`src/rtl/sum_latch_pkg.sv`:
```
// Shared types, parity modes and width helpers for the operand-sum UART transmitter.
package sum_latch_pkg;

    typedef enum logic [2:0] {
        ST_IDLE,
        ST_START,
        ST_DATA,
        ST_PARITY,
        ST_STOP
    } tx_state_e;

    localparam int unsigned PAR_NONE = 0;
    localparam int unsigned PAR_EVEN = 1;
    localparam int unsigned PAR_ODD  = 2;

    localparam int unsigned BYTE_W   = 8;

    // Sum width grows by clog2 of the operand count so the adder never wraps.
    function automatic int unsigned sum_width(input int unsigned data_w, input int unsigned num_ops);
        return data_w + $clog2(num_ops);
    endfunction

    function automatic int unsigned num_bytes(input int unsigned sum_w);
        return (sum_w + BYTE_W - 1) / BYTE_W;
    endfunction

endpackage

```
`src/rtl/sum_latch_uart_tx_byte.sv`:
```
// Single-byte UART framer: start, 8 data bits LSB first, optional parity, stop.
// Chains straight into the next byte's start bit when last_byte is low.
module uart_tx_byte
    import sum_latch_pkg::*;
#(
    parameter int unsigned CLKS_PER_BIT = 87,
    parameter int unsigned PARITY       = 0
) (
    input  logic       clk,
    input  logic       reset,
    input  logic       start,
    input  logic [7:0] data,
    input  logic       last_byte,
    output logic       txd,
    output logic       busy,
    output logic       byte_done_c
);

    localparam int unsigned BAUD_W = $clog2(CLKS_PER_BIT);

    tx_state_e         state;
    logic [BAUD_W-1:0] baud_cnt;
    logic [2:0]        bit_cnt;
    logic              baud_end;
    logic              par_bit;

    assign baud_end    = (baud_cnt == BAUD_W'(CLKS_PER_BIT - 1));
    assign par_bit     = (PARITY == PAR_ODD) ? ~(^data) : (^data);
    assign byte_done_c = (state == ST_STOP) && baud_end;

    always_ff @(posedge clk) begin
        if (reset) begin
            state    <= ST_IDLE;
            baud_cnt <= '0;
            bit_cnt  <= '0;
            txd      <= 1'b1;
            busy     <= 1'b0;
        end else begin
            // Baud counter restarts at every bit boundary and rests at zero when idle.
            if (state == ST_IDLE || baud_end) begin
                baud_cnt <= '0;
            end else begin
                baud_cnt <= baud_cnt + BAUD_W'(1);
            end

            case (state)
                ST_IDLE: begin
                    if (start) begin
                        state <= ST_START;
                        txd   <= 1'b0;
                        busy  <= 1'b1;
                    end
                end
                ST_START: begin
                    if (baud_end) begin
                        state   <= ST_DATA;
                        bit_cnt <= '0;
                        txd     <= data[0];
                    end
                end
                ST_DATA: begin
                    if (baud_end) begin
                        if (bit_cnt == 3'd7) begin
                            bit_cnt <= '0;
                            if (PARITY != PAR_NONE) begin
                                state <= ST_PARITY;
                                txd   <= par_bit;
                            end else begin
                                state <= ST_STOP;
                                txd   <= 1'b1;
                            end
                        end else begin
                            bit_cnt <= bit_cnt + 3'd1;
                            txd     <= data[bit_cnt + 3'd1];
                        end
                    end
                end
                ST_PARITY: begin
                    if (baud_end) begin
                        state <= ST_STOP;
                        txd   <= 1'b1;
                    end
                end
                ST_STOP: begin
                    if (baud_end) begin
                        if (last_byte) begin
                            state <= ST_IDLE;
                            busy  <= 1'b0;
                        end else begin
                            state <= ST_START;
                            txd   <= 1'b0;
                        end
                    end
                end
                default: begin
                    state <= ST_IDLE;
                    txd   <= 1'b1;
                    busy  <= 1'b0;
                end
            endcase
        end
    end

endmodule

```
`src/rtl/sum_latch_uart_tx.sv`:
```
// Latches NUM_OPS operands, keeps a registered running sum and, on request,
// ships a snapshot of that sum over UART as NBYTES little-endian bytes.
module sum_latch_uart_tx
    import sum_latch_pkg::*;
#(
    parameter int unsigned DATA_W       = 4,
    parameter int unsigned NUM_OPS      = 2,
    parameter int unsigned CLKS_PER_BIT = 87,
    parameter int unsigned PARITY       = 0,
    localparam int unsigned SUM_W       = sum_width(DATA_W, NUM_OPS)
) (
    input  logic               clk,
    input  logic               reset,
    input  logic [DATA_W-1:0]  data_in,
    input  logic [NUM_OPS-1:0] save,
    input  logic               send,
    output logic [SUM_W-1:0]   sum_out,
    output logic               uart_txd,
    output logic               uart_tx_busy
);

    localparam int unsigned NBYTES = num_bytes(SUM_W);
    localparam int unsigned BUF_W  = NBYTES * BYTE_W;
    localparam int unsigned BCNT_W = (NBYTES > 1) ? $clog2(NBYTES) : 1;

    logic [DATA_W-1:0] ops [NUM_OPS];
    logic [SUM_W-1:0]  sum_c;
    logic [BUF_W-1:0]  shift_buf;
    logic [BCNT_W-1:0] byte_cnt;
    logic              accept_c;
    logic              last_byte_c;
    logic              byte_done_c;

    // Operand capture runs in every state; a frame in flight reads only shift_buf.
    always_ff @(posedge clk) begin
        if (reset) begin
            for (int i = 0; i < NUM_OPS; i++) begin
                ops[i] <= '0;
            end
        end else begin
            for (int i = 0; i < NUM_OPS; i++) begin
                if (save[i]) begin
                    ops[i] <= data_in;
                end
            end
        end
    end

    always_comb begin
        sum_c = '0;
        for (int i = 0; i < NUM_OPS; i++) begin
            sum_c = sum_c + SUM_W'(ops[i]);
        end
    end

    always_ff @(posedge clk) begin
        if (reset) begin
            sum_out <= '0;
        end else begin
            sum_out <= sum_c;
        end
    end

    assign accept_c    = send && !uart_tx_busy;
    assign last_byte_c = (byte_cnt == BCNT_W'(NBYTES - 1));

    // Snapshot takes the pre-edge sum; the low byte of shift_buf always feeds the framer.
    always_ff @(posedge clk) begin
        if (reset) begin
            shift_buf <= '0;
            byte_cnt  <= '0;
        end else if (accept_c) begin
            shift_buf <= BUF_W'(sum_out);
            byte_cnt  <= '0;
        end else if (byte_done_c) begin
            if (last_byte_c) begin
                byte_cnt <= '0;
            end else begin
                shift_buf <= shift_buf >> BYTE_W;
                byte_cnt  <= byte_cnt + BCNT_W'(1);
            end
        end
    end

    uart_tx_byte #(
        .CLKS_PER_BIT (CLKS_PER_BIT),
        .PARITY       (PARITY)
    ) u_tx_byte (
        .clk         (clk),
        .reset       (reset),
        .start       (accept_c),
        .data        (shift_buf[7:0]),
        .last_byte   (last_byte_c),
        .txd         (uart_txd),
        .busy        (uart_tx_busy),
        .byte_done_c (byte_done_c)
    );

endmodule
```
`config.mk`:
```
export PLATFORM = asap7
export DESIGN_NAME = sum_latch_uart_tx
export DESIGN_NICKNAME = d
export VERILOG_FILES = /design/src/rtl/sum_latch_pkg.sv /design/src/rtl/sum_latch_uart_tx_byte.sv /design/src/rtl/sum_latch_uart_tx.sv
export SDC_FILE = /design/constraint.sdc
export NUM_CORES = 1
export LEC_CHECK = 0
export BUFFER_PORTS_ARGS = -buffer_cell BUFx2_ASAP7_75t_R
export CELL_PAD_IN_SITES_DETAIL_PLACEMENT = 0
export CELL_PAD_IN_SITES_GLOBAL_PLACEMENT = 1
export CORE_MARGIN = 1
export CORE_UTILIZATION = 46
export CORNER = BC
export CTS_CLUSTER_SIZE = 24
export DETAILED_ROUTE_END_ITERATION = 8
export PLACE_DENSITY = 0.9
export SLEW_MARGIN = 20
export SYNTH_ARGS = -nofsm -noshare
export SYNTH_HDL_FRONTEND = slang
export SYNTH_SLANG_ARGS = --single-unit
```
`constraint.sdc`:
```
# times in ps, capacitances in fF
create_clock -name clk -period 220 [get_ports clk]
set_input_delay 44 -clock clk [delete_from_list [all_inputs] [get_ports clk]]
set_output_delay 44 -clock clk [all_outputs]
set_load 5 [all_outputs]
```
# After elaboration in Yosys (flattened, before gate mapping)
# Memory sizes are Yosys's and may differ from the RTL's.
# Index checks and enable logic that the tools add are counted.
# classes
addsub	4
order_cmp	1
n_eq_ne	14
muxes	40
bitwise_logic	3
n_reduce_logical	16
# op_table
cell	n
$mux W3	9
$mux W1	21
$mux W5	3
$pmux W3 S5	1
$reduce_and A6 Y1	2
$ne A2 B1 Y1 const B	5
$mux W4	2
$add A7 B1 Y7 const B	1
$eq A7 B7 Y1 const B	1
$eq A3 B2 Y1 const B	2
$eq A3 B3 Y1 const B	2
$ne A2 B2 Y1 const B	3
$pmux W3 S2	1
$reduce_bool A2 Y1	3
$add A4 B4 Y5	1
$pmux W1 S5	1
$lt A3 B4 Y1 const B	1
$reduce_and A4 Y1	1
$reduce_or A2 Y1	2
$add A3 B1 Y3 const B	1
$bmux W1 S3	1
$eq A3 B1 Y1 const B	1
$logic_not A3 Y1	1
$pmux W1 S3	1
other kinds (9)	11
# word_totals
reg_bits	26
ram_bits	8
output_inout_bits	7
word_cells	87
mem_count	1
# memory_table
memory	depth	word_bits	read_ports	rd_ports_with_merged_regs	wr	line	source
ops	2	4	2	0	2	sum_latch_uart_tx.sv:26	logic [DATA_W-1:0] ops [NUM_OPS];

# Logic depth before layout (Yosys ltp)
# Gate-level depths: netlist of the first run.
# depth
ltp_word	6
depth_mapped	7

# Cells and area by module
# Synthesis of the first run repeated with hierarchy kept, for this count alone.
# unflattened
cells_unflattened	201
hier_area_um2	25.705
# by_module_without_submodules
mod	instances	cells_per_inst	area_per_inst_um2	seq_area_each_um2
uart_tx_byte	1	118	14.478	4.374
sum_latch_uart_tx	1	83	11.227	5.249

# Worst setup path after synthesis of the first run
# No wires, ideal clock.
# synth_path
path_type	register -> register
start	reg u_tx_byte.baud_cnt[0]
end	reg u_tx_byte.baud_cnt[6]
setup_time_ps	14.9
arrival_time_ps	163.5
t_required_ps	205.1
path_slack_ps	41.6
path_stages_with_launch	6
synth_period_minus_slack_ps	178.4
cell_sequence	DFFHQNx1 > OR3x1 > OR2x2 > OR3x2 > XOR2x2 > AND2x4
# synth_between
elab_chain_len	3
# synth_lines
element	line	source
from (decl)	sum_latch_uart_tx_byte.sv:22	logic [BAUD_W-1:0] baud_cnt;
from (signal assigned)	sum_latch_uart_tx_byte.sv:43	baud_cnt <= baud_cnt + BAUD_W'(1);
parallel branches: the longest is 3 deep, another holds $add A7 B1 Y7	-	
# Several ways; the timed one is not identified.
# A chain may end at the register's enable or synchronous reset.

# Worst setup path after layout of the first run
# Same ends and word-level chain as after synthesis.

==> impl_metrics.tcl, run 1 <==
set metrics [dict create \
    tritoncts "built" \
    drc 0 \
    wl_m4_um 23 \
    n_fill_cell 253 \
    clk_latency_ps 39 \
    reg2regPathDepth 5 \
    coreArea_um2 47.0 \
    hold_viol 0 \
    combinationalPowerShare_pct 14.6 \
    syn_inst 174 \
    p_int_mw 0.374 \
    syn_area_per_cell_um2 0.130 \
    clk_path_buf_depth 2 \
    drive_above_1_share_pct 37.6 \
    grt_max_degree 16 \
    clock_sinks 33 \
    regToRegSetupSlack_ps 38 \
    synth_fp_nets 186 \
    slowest_stage "DFFHQNx1" \
    fin_crit_sh_pct 82.8 \
    diodes 0 \
    worstMarginPinSlew_ps 45.3 \
    die_w_um 9.02 \
    portBuffers 15 \
    gp_congestion 0.509 \
    holdWs_ps 17.8 \
    routed_wl_um 336 \
    hold_class "in -> reg" \
    wl_m2_um 133 \
    critPathKind "reg -> reg" \
    rows 25 \
    power.leakage_nw 16.0 \
    drt_iter0_markers 31 \
    whs_endpoint "u_tx_byte.bit_cnt[1]" \
    path_max_fanout 5 \
    fmax_mhz 5490 \
    dpl_worst_slack_ps 36.4 \
    drv_slew 0 \
    seq_power_share_pct 48.8 \
    io_pins 16 \
    clkPwrFrac_pct 36.6 \
    r2r-end "u_tx_byte.baud_cnt[6]" \
    grt_pass1_vias 1367 \
    p_switching_mw 0.138 \
    syn_to_final_growth_pct 14.4 \
    hold_path_depth 2 \
    r2r-start "u_tx_byte.baud_cnt[0]" \
    cap_violations 0 \
    swShare_pct 27.0 \
    worst_setup_path_end_kind "flip-flop" \
    cts_hold_buf 0 \
    clk_pin_slew_ps 27 \
    synth-seq-cells 33 \
    ys_seq_area_share_pct 42.4 \
    cellPowerDensity_nw_per_um2 19700 \
    required_ps 252 \
    layout_commonest_cell "DFFHQNx1" \
    cts_setup_buffers 0 \
    rsz0062_at_grt "false" \
    vias 1461 \
    synth_area_um2 22.7 \
    hpwl_um 264 \
    fin_ws_ps 37.9 \
    fin_nets 205 \
    wl_m3_um 167 \
    final.setup.tns_ps 0 \
    viasPerCell 5.99 \
    start_util_pct 48.2 \
    cts_resized 0 \
    max_stage_delay_ps 53 \
    finClkSkew_ps 3.66 \
    ant_nets 0 \
    relSlewSlack_pct 85.9 \
    routedWlPerCell_um 1.38 \
    ys_types 29 \
    grt_pass1_wl_um 560 \
    track_usage_pct 5.50 \
    grt-ovfl-total 0 \
    root_buffer "BUFx2" \
    die_area_um2 81.4 \
    period_needed_ps 182 \
    htreeDepth 2 \
    min_from "reset" \
    cts_buffers 5 \
    status "complete, no violations" \
    crit_arrival_ps 214 \
    ys_warn_count 1 \
    vdd_ir_drop_max_v 0.00408 \
    final_cell_mix "DFFHQNx1, INVx1, NAND2x1" \
    start_kind "flip-flop" \
    worstPathCellList "OR3x1, OR2x2, OR3x2, XOR2x2, AND2x4" \
    first_pass_iters 3 \
    fp.dieH_um 9.02 \
    setup_viol 0 \
]
[registers in the layout (all words and copies together) (netlist names)]
name and count:
u_tx_byte.txd 1, sum_out 5, u_tx_byte.state 3, ops 8, u_tx_byte.busy 1, shift_buf 5, u_tx_byte.baud_cnt 7, u_tx_byte.bit_cnt 3
[per-stage QoR]
step           utilization [%]  instance area, um2  instances  total power [mW]
6_report                  55.2                26.0        244             0.512
5_1_grt                   55.2                26.0        244             0.525
2_1_floorplan                -                22.7        174             0.320
4_1_cts                   55.2                26.0        244             0.515
3_3_place_gp              53.1                25.0        236             0.333
3_5_place_dp              53.1                25.0        236             0.334
[Yosys cell counts]
library cell | instances | area share, %
AND2x2 | 4 | 1.5
AND2x4 | 3 | 1.9
AND3x1 | 5 | 1.9
AND3x2 | 4 | 1.8
AO21x1 | 3 | 1.2
AO221x1 | 1 | 0.64
AO32x1 | 1 | 0.51
AOI21x1 | 3 | 1.5
AOI22x1 | 1 | 0.64
BUFx2 | 4 | 1.3
BUFx3 | 1 | 0.39
BUFx6f | 1 | 0.64
DFFHQNx1 | 33 | 42
FAx1 | 3 | 2.7
INVx1 | 28 | 5.4
INVx2 | 2 | 0.51
NAND2x1 | 24 | 9.3
NOR2x1 | 6 | 2.3
OA211x2 | 18 | 9.3
OA21x2 | 4 | 1.8
OA22x2 | 1 | 0.64
OAI21x1 | 4 | 2.1
OR2x2 | 3 | 1.2
OR3x1 | 4 | 1.5
OR3x2 | 3 | 1.3
OR4x1 | 5 | 2.2
OR4x2 | 1 | 0.51
XNOR2x2 | 1 | 0.71
XOR2x2 | 3 | 2.1
[worst max-delay path, delay by kind of cell (launching register included)]
family	cells	cell delay, ps
and+or+nand+nor	4	96
xor gates and xnor gates	1	25
DFF	1	53
[cell families after synthesis]
family	count (synthesis)	share of synthesized area, %
adder cells (fa/ha/maj)	3	2.70
AND/OR/NAND/NOR	62	25.6
XOR/XNOR	4	2.83
flip-flops	33	42.4
buffers and inverters	36	8.23
AO/OA/AOI/OAI	36	18.3
[layer usage]
metal	global-route usage, %	part of all wire [%]
M2	11.8	40
M3	10.6	50
M4	2.40	6.8
M5	2.07	3.3
M6	0	0
M7	0	0
[layout make-up]
| cell class | instances | area [um2] | share of cell area (%) |
|---|---|---|---|
| clock buffers | 6 | 0.802 | 3.09 |
| clock inverters | 2 | 0.175 | 0.674 |
| inverters | 30 | 1.34 | 5.17 |
| multi-input cells | 105 | 11.2 | 43.1 |
| flip-flops and latches | 33 | 9.62 | 37.1 |
| well taps | 50 | 1.46 | 5.62 |
| repair buffers | 18 | 1.36 | 5.22 |
[power by group through the flow]
stage	clock (mW)	combinational, mW	sequential, mW
floorplan	0	0.0617	0.258
global placement	0	0.0739	0.259
detailed placement	0	0.0747	0.259
CTS	0.190	0.0750	0.250
global route	0.196	0.0781	0.251
finish	0.187	0.0746	0.250
[worst max-delay path by stage]
stage | start | end | slack [ps]
6_report | u_tx_byte.baud_cnt[0] | u_tx_byte.baud_cnt[6] | 38
3_5_place_dp | u_tx_byte.baud_cnt[0] | u_tx_byte.baud_cnt[6] | 36
2_1_floorplan | u_tx_byte.baud_cnt[0] | u_tx_byte.baud_cnt[6] | 42
4_1_cts | ops[0][0] | sum_out[3] | 37
5_1_grt | ops[0][0] | sum_out[3] | 31
3_3_place_gp | u_tx_byte.baud_cnt[0] | u_tx_byte.baud_cnt[6] | 39
Power figures use the tool's default switching activity.
==> run 2: changes to the inputs <==
==> constraint.sdc (replaced) <==
# times in ps, capacitances in fF
create_clock -name clk -period 172 [get_ports clk]
set_input_delay 34.4 -clock clk [delete_from_list [all_inputs] [get_ports clk]]
set_output_delay 34.4 -clock clk [all_outputs]
set_load 5 [all_outputs]
==> impl_metrics.tcl, run 2 (synthesis gave the netlist of run 1 again) <==
set metrics [dict create \
    crit_arrival_ps 200 \
    die_area_um2 81.4 \
    io_pins 16 \
    hold_path_depth 2 \
    hold_class "in -> reg" \
    worstMarginPinSlew_ps 38.9 \
    first_pass_iters 4 \
    power.leakage_nw 17.7 \
    syn_to_final_growth_pct 19.2 \
    coreArea_um2 47.0 \
    routed_wl_um 358 \
    design_area_um2 27.0 \
    path_max_fanout 2 \
    relSlewSlack_pct 87.9 \
    top_register "ops" \
    fmax_mhz 5830 \
    routedWlPerCell_um 1.38 \
    vias 1534 \
    multi_input_area_um2 11.2 \
    status "complete, no violations" \
    cts_buffers 5 \
    dpl_worst_slack_ps 0.338 \
    clk_latency_ps 38 \
    whs_endpoint "ops[0][0]" \
    clk_path_buf_depth 2 \
    r2r-start "ops[0][1]" \
    regToRegSetupSlack_ps 0.5 \
    viasPerCell 5.90 \
    drt_iter0_markers 27 \
    htreeDepth 2 \
    regArea_um2 9.64 \
    fin_crit_sh_pct 99.7 \
    root_buffer "BUFx2" \
    worst_setup_path_end_kind "flip-flop" \
    grt_pass1_wl_um 621 \
    grt-ovfl-total 0 \
    fp.dieH_um 9.02 \
    hold_viol 0 \
    start_kind "flip-flop" \
    grt_max_degree 16 \
    reg2regPathDepth 7 \
    period_needed_ps 172 \
    ant_nets 0 \
    n_fill_cell 259 \
    finClkSkew_ps 3.75 \
    drc 0 \
    die_w_um 9.02 \
    tritoncts "built" \
    drv_slew 0 \
    largest_reg_flops 8 \
    gp_congestion 0.496 \
    fin_nets 221 \
    min_from "data_in[0]" \
    track_usage_pct 6.05 \
    rsz0062_at_grt "true" \
    r2r-end "sum_out[3]" \
    critPathKind "reg -> reg" \
    cellPowerDensity_nw_per_um2 21600 \
    required_ps 200 \
    top_regs "ops x8, u_tx_byte.baud_cnt x7" \
    clock_sinks 33 \
    hpwl_um 285 \
    cap_violations 0 \
    dpl_cell_area_um2 26.3 \
    utilization_pct 57.5 \
    clk_pin_slew_ps 23 \
    drive_above_1_share_pct 43.3 \
    layout_commonest_cell "DFFHQNx1" \
    grt_pass1_vias 1526 \
    final.setup.tns_ps 0 \
    holdWs_ps 15.2 \
    vdd_ir_drop_max_v 0.00397 \
    fin_ws_ps 0.464 \
    start_util_pct 48.2 \
    cts_hold_buf 0 \
    setup_viol 0 \
    final_cell_mix "DFFHQNx1, INVx1, NAND2x1" \
    diodes 0 \
    portBuffers 15 \
    rows 25 \
]
-- run 2: cell types whose count changed in the layout (fill, tap and decap cells not counted), sizes merged --
cell	change
BUF	+17
INV	-1
-- run 2: worst max-delay path by stage --
stage / from / endpoint / slack, ps
2_1_floorplan: u_tx_byte.baud_cnt[0] / u_tx_byte.baud_cnt[6] / -4
3_3_place_gp: ops[0][0] / sum_out[3] / 3
3_5_place_dp: ops[0][0] / sum_out[3] / 0.3
4_1_cts: ops[0][0] / sum_out[3] / 0.2
5_1_grt: ops[0][0] / sum_out[3] / -8
6_report: ops[0][1] / sum_out[3] / 0.5
-- run 2: metrics by stage --
stage	cells	power [mW]
after floorplan	174	0.409
after global placement	251	0.431
after detailed placement	251	0.433
after CTS	259	0.587
after global routing	260	0.600
final	260	0.584
-- run 2: what timing repair did --
item                                    in CTS  in global routing
setup buffers                                0                  1
endpoints found under the setup margin       1                  3
cloned                                       0                  0
resized for setup                            0                  1
pin swaps                                    1                  2
-- run 2: layer usage --
layer / part of all wire (%) / wire length, um / global-route usage, % / vias up
M1: - / - / - / 638
M2: 38 / 137 / 12.1 / 810
M3: 50 / 179 / 12.4 / 66
M4: 7.0 / 25 / 2.34 / 20
M5: 4.5 / 16 / 2.67 / 0
M6: 0 / 0 / 0 / 0
M7: 0 / 0 / 0 / -
-- run 2: area by class of cell --
type,instances,share of cell area [%]
Inverter,30,5.02
Tap cell,50,5.39
Sequential cell,33,35.7
Timing Repair Buffer,34,10.2
Clock buffer,7,2.05
Multi-Input combinational cell,105,41.4
Clock inverter,1,0.270
-- run 2: report_power, final --
group	internal [mW]	total, mW	switching [mW]
combinational	0.0499	0.103	0.0536
clock	0.0635	0.162	0.0988
sequential	0.308	0.319	0.0103
total	0.422	0.584	0.163
-- run 2: worst max-delay path: stages (launching register included) --
cell and delay, ps:
DFFHQNx1 43, INVx1 13, FAx1 18, INVx1 12
FAx1 17, INVx1 13, FAx1 36, NOR2x1 10
==> run 3: changes to the inputs <==
--- a/config.mk
+++ b/config.mk
@@ -9,12 +9,14 @@
 export CELL_PAD_IN_SITES_DETAIL_PLACEMENT = 0
 export CELL_PAD_IN_SITES_GLOBAL_PLACEMENT = 1
 export CORE_MARGIN = 1
-export CORE_UTILIZATION = 46
+export CORE_UTILIZATION = 29
 export CORNER = BC
 export CTS_CLUSTER_SIZE = 24
 export DETAILED_ROUTE_END_ITERATION = 8
-export PLACE_DENSITY = 0.9
+export PLACE_DENSITY = 0.66
+export SETUP_SLACK_MARGIN = 40.0
 export SLEW_MARGIN = 20
 export SYNTH_ARGS = -nofsm -noshare
 export SYNTH_HDL_FRONTEND = slang
 export SYNTH_SLANG_ARGS = --single-unit
+export TNS_END_PERCENT = 20
==> impl_metrics.tcl, run 3 (synthesis gave the netlist of run 1 again) <==
set metrics [dict create \
    status "complete, no violations" \
    required_ps 203 \
    dpl_cell_area_um2 26.9 \
    power.leakage_nw 19.4 \
    max_stage_delay_ps 44 \
    grt_max_degree 19 \
    start_kind "flip-flop" \
    design_area_um2 28.5 \
    diodes 0 \
    crit_top_cell "FAx1" \
    syn_to_final_growth_pct 25.5 \
    vias 1518 \
    n_fill_cell 410 \
    final.setup.tns_ps 0 \
    grt_pass1_wl_um 625 \
    tritoncts "built" \
    die_area_um2 118 \
    clk_path_buf_depth 2 \
    wl_m3_um 164 \
    fmax_mhz 6000 \
    largest_reg_flops 8 \
    routed_wl_um 370 \
    hpwl_um 281 \
    top_regs "ops x8, u_tx_byte.baud_cnt x7" \
    routedWlPerCell_um 1.33 \
    drc 0 \
    cts_hold_buf 0 \
    cellPowerDensity_nw_per_um2 23100 \
    vdd_ir_drop_max_v 0.00396 \
    worstPathCellList "NOR2x1, FAx1, INVx1, FAx1, INVx1, FAx1, NOR2x1" \
    hold_viol 0 \
    grt_pass1_vias 1427 \
    relSlewSlack_pct 88.3 \
    track_usage_pct 4.08 \
    die_w_um 10.8 \
    rsz0062_at_grt "true" \
    first_pass_iters 3 \
    final_cell_mix "DFFHQNx1, BUFx3, INVx1" \
    wl_m2_um 170 \
    stdcell_count 278 \
    crit_arrival_ps 197 \
    drive_above_1_share_pct 47.2 \
    wl_m4_um 20 \
    fin_nets 226 \
    root_buffer "BUFx2" \
    drv_slew 0 \
    io_pins 16 \
    fin_crit_sh_pct 96.9 \
    cts_buffers 5 \
    portBuffers 15 \
    setup_viol 0 \
    crit_family "adder cells" \
    cp.buffers_inverters 2 \
    dr.max_layer_used "M5" \
    cap_violations 0 \
    place_inst 267 \
    slowest_stage "DFFHQNx1" \
    worst_setup_path_end_kind "flip-flop" \
    worstMarginPinSlew_ps 37.5 \
    finClkSkew_ps 3.40 \
    grt-ovfl-total 0 \
    gp_congestion 0.510 \
    rows 32 \
    period_needed_ps 167 \
    clock_sinks 33 \
    drt_iter0_markers 51 \
    clk_latency_ps 38 \
    fp.dieH_um 10.8 \
    utilization_pct 37.4 \
    clk_pin_slew_ps 25 \
    htreeDepth 2 \
    viasPerCell 5.46 \
    finalPower_mw 0.657 \
    ant_nets 0 \
    top_register "ops" \
    start_util_pct 29.8 \
    coreArea_um2 76.0 \
    critPathKind "reg -> reg" \
    hold_class "in -> reg" \
    path_max_fanout 2 \
]
-- run 3: layout make-up --
class                   instances  area (um2)  share of cell area [%]
well taps                      64        1.87                    6.56
multi-input cells             105        11.3                    39.6
repair buffers                 39        3.35                    11.8
clock buffers                   7       0.919                    3.23
inverters                      30        1.39                    4.87
flip-flops and latches         33        9.67                    34.0
-- run 3: where the power goes --
group / internal [mW] / switching (mW)
registers: 0.308 / 0.00937
logic: 0.0529 / 0.0541
clock network: 0.130 / 0.103
total: 0.491 / 0.166
-- run 3: per-stage QoR --
step	setup WS [ps]	hold slack [ps]
2_1_floorplan	-3.78	45.1
3_3_place_gp	2.88	47.2
3_5_place_dp	-0.497	47.9
4_1_cts	1.73	14.3
5_1_grt	-2.72	12.9
6_report	5.34	14.5
-- run 3: worst paths after layout --
| kind | start | endpoint | slack, ps | cells after the start |
|---|---|---|---|---|
| hold reg to reg | u_tx_byte.txd | u_tx_byte.txd | 48 | 2 |
| hold / removal | data_in[0] | ops[0][4] | 14 | 2 |
| setup / recovery | ops[0][4] | sum_out[3] | 5 | 7 |
| setup reg to reg | ops[0][4] | sum_out[3] | 5 | 7 |
-- run 3: timing repair --
action | CTS | global route
setup endpoints to repair | 25 | 25
gates resized for setup | 0 | 15
setup buffers | 1 | 3
cloned | 0 | 0
pin swaps | 11 | 24
-- run 3: layer usage --
| layer | up-vias | track usage [%] |
|---|---|---|
| M1 | 646 | - |
| M2 | 814 | 9.69 |
| M3 | 44 | 7.18 |
| M4 | 14 | 1.44 |
| M5 | 0 | 1.81 |
| M6 | 0 | 0 |
| M7 | - | 0 |
-- run 3: worst reg2reg max path: stages (launching register included) --
cell and delay, ps:
DFFHQNx1 44, NOR2x1 14, FAx1 17, INVx1 12, FAx1 17, INVx1 12
FAx1 35, NOR2x1 10
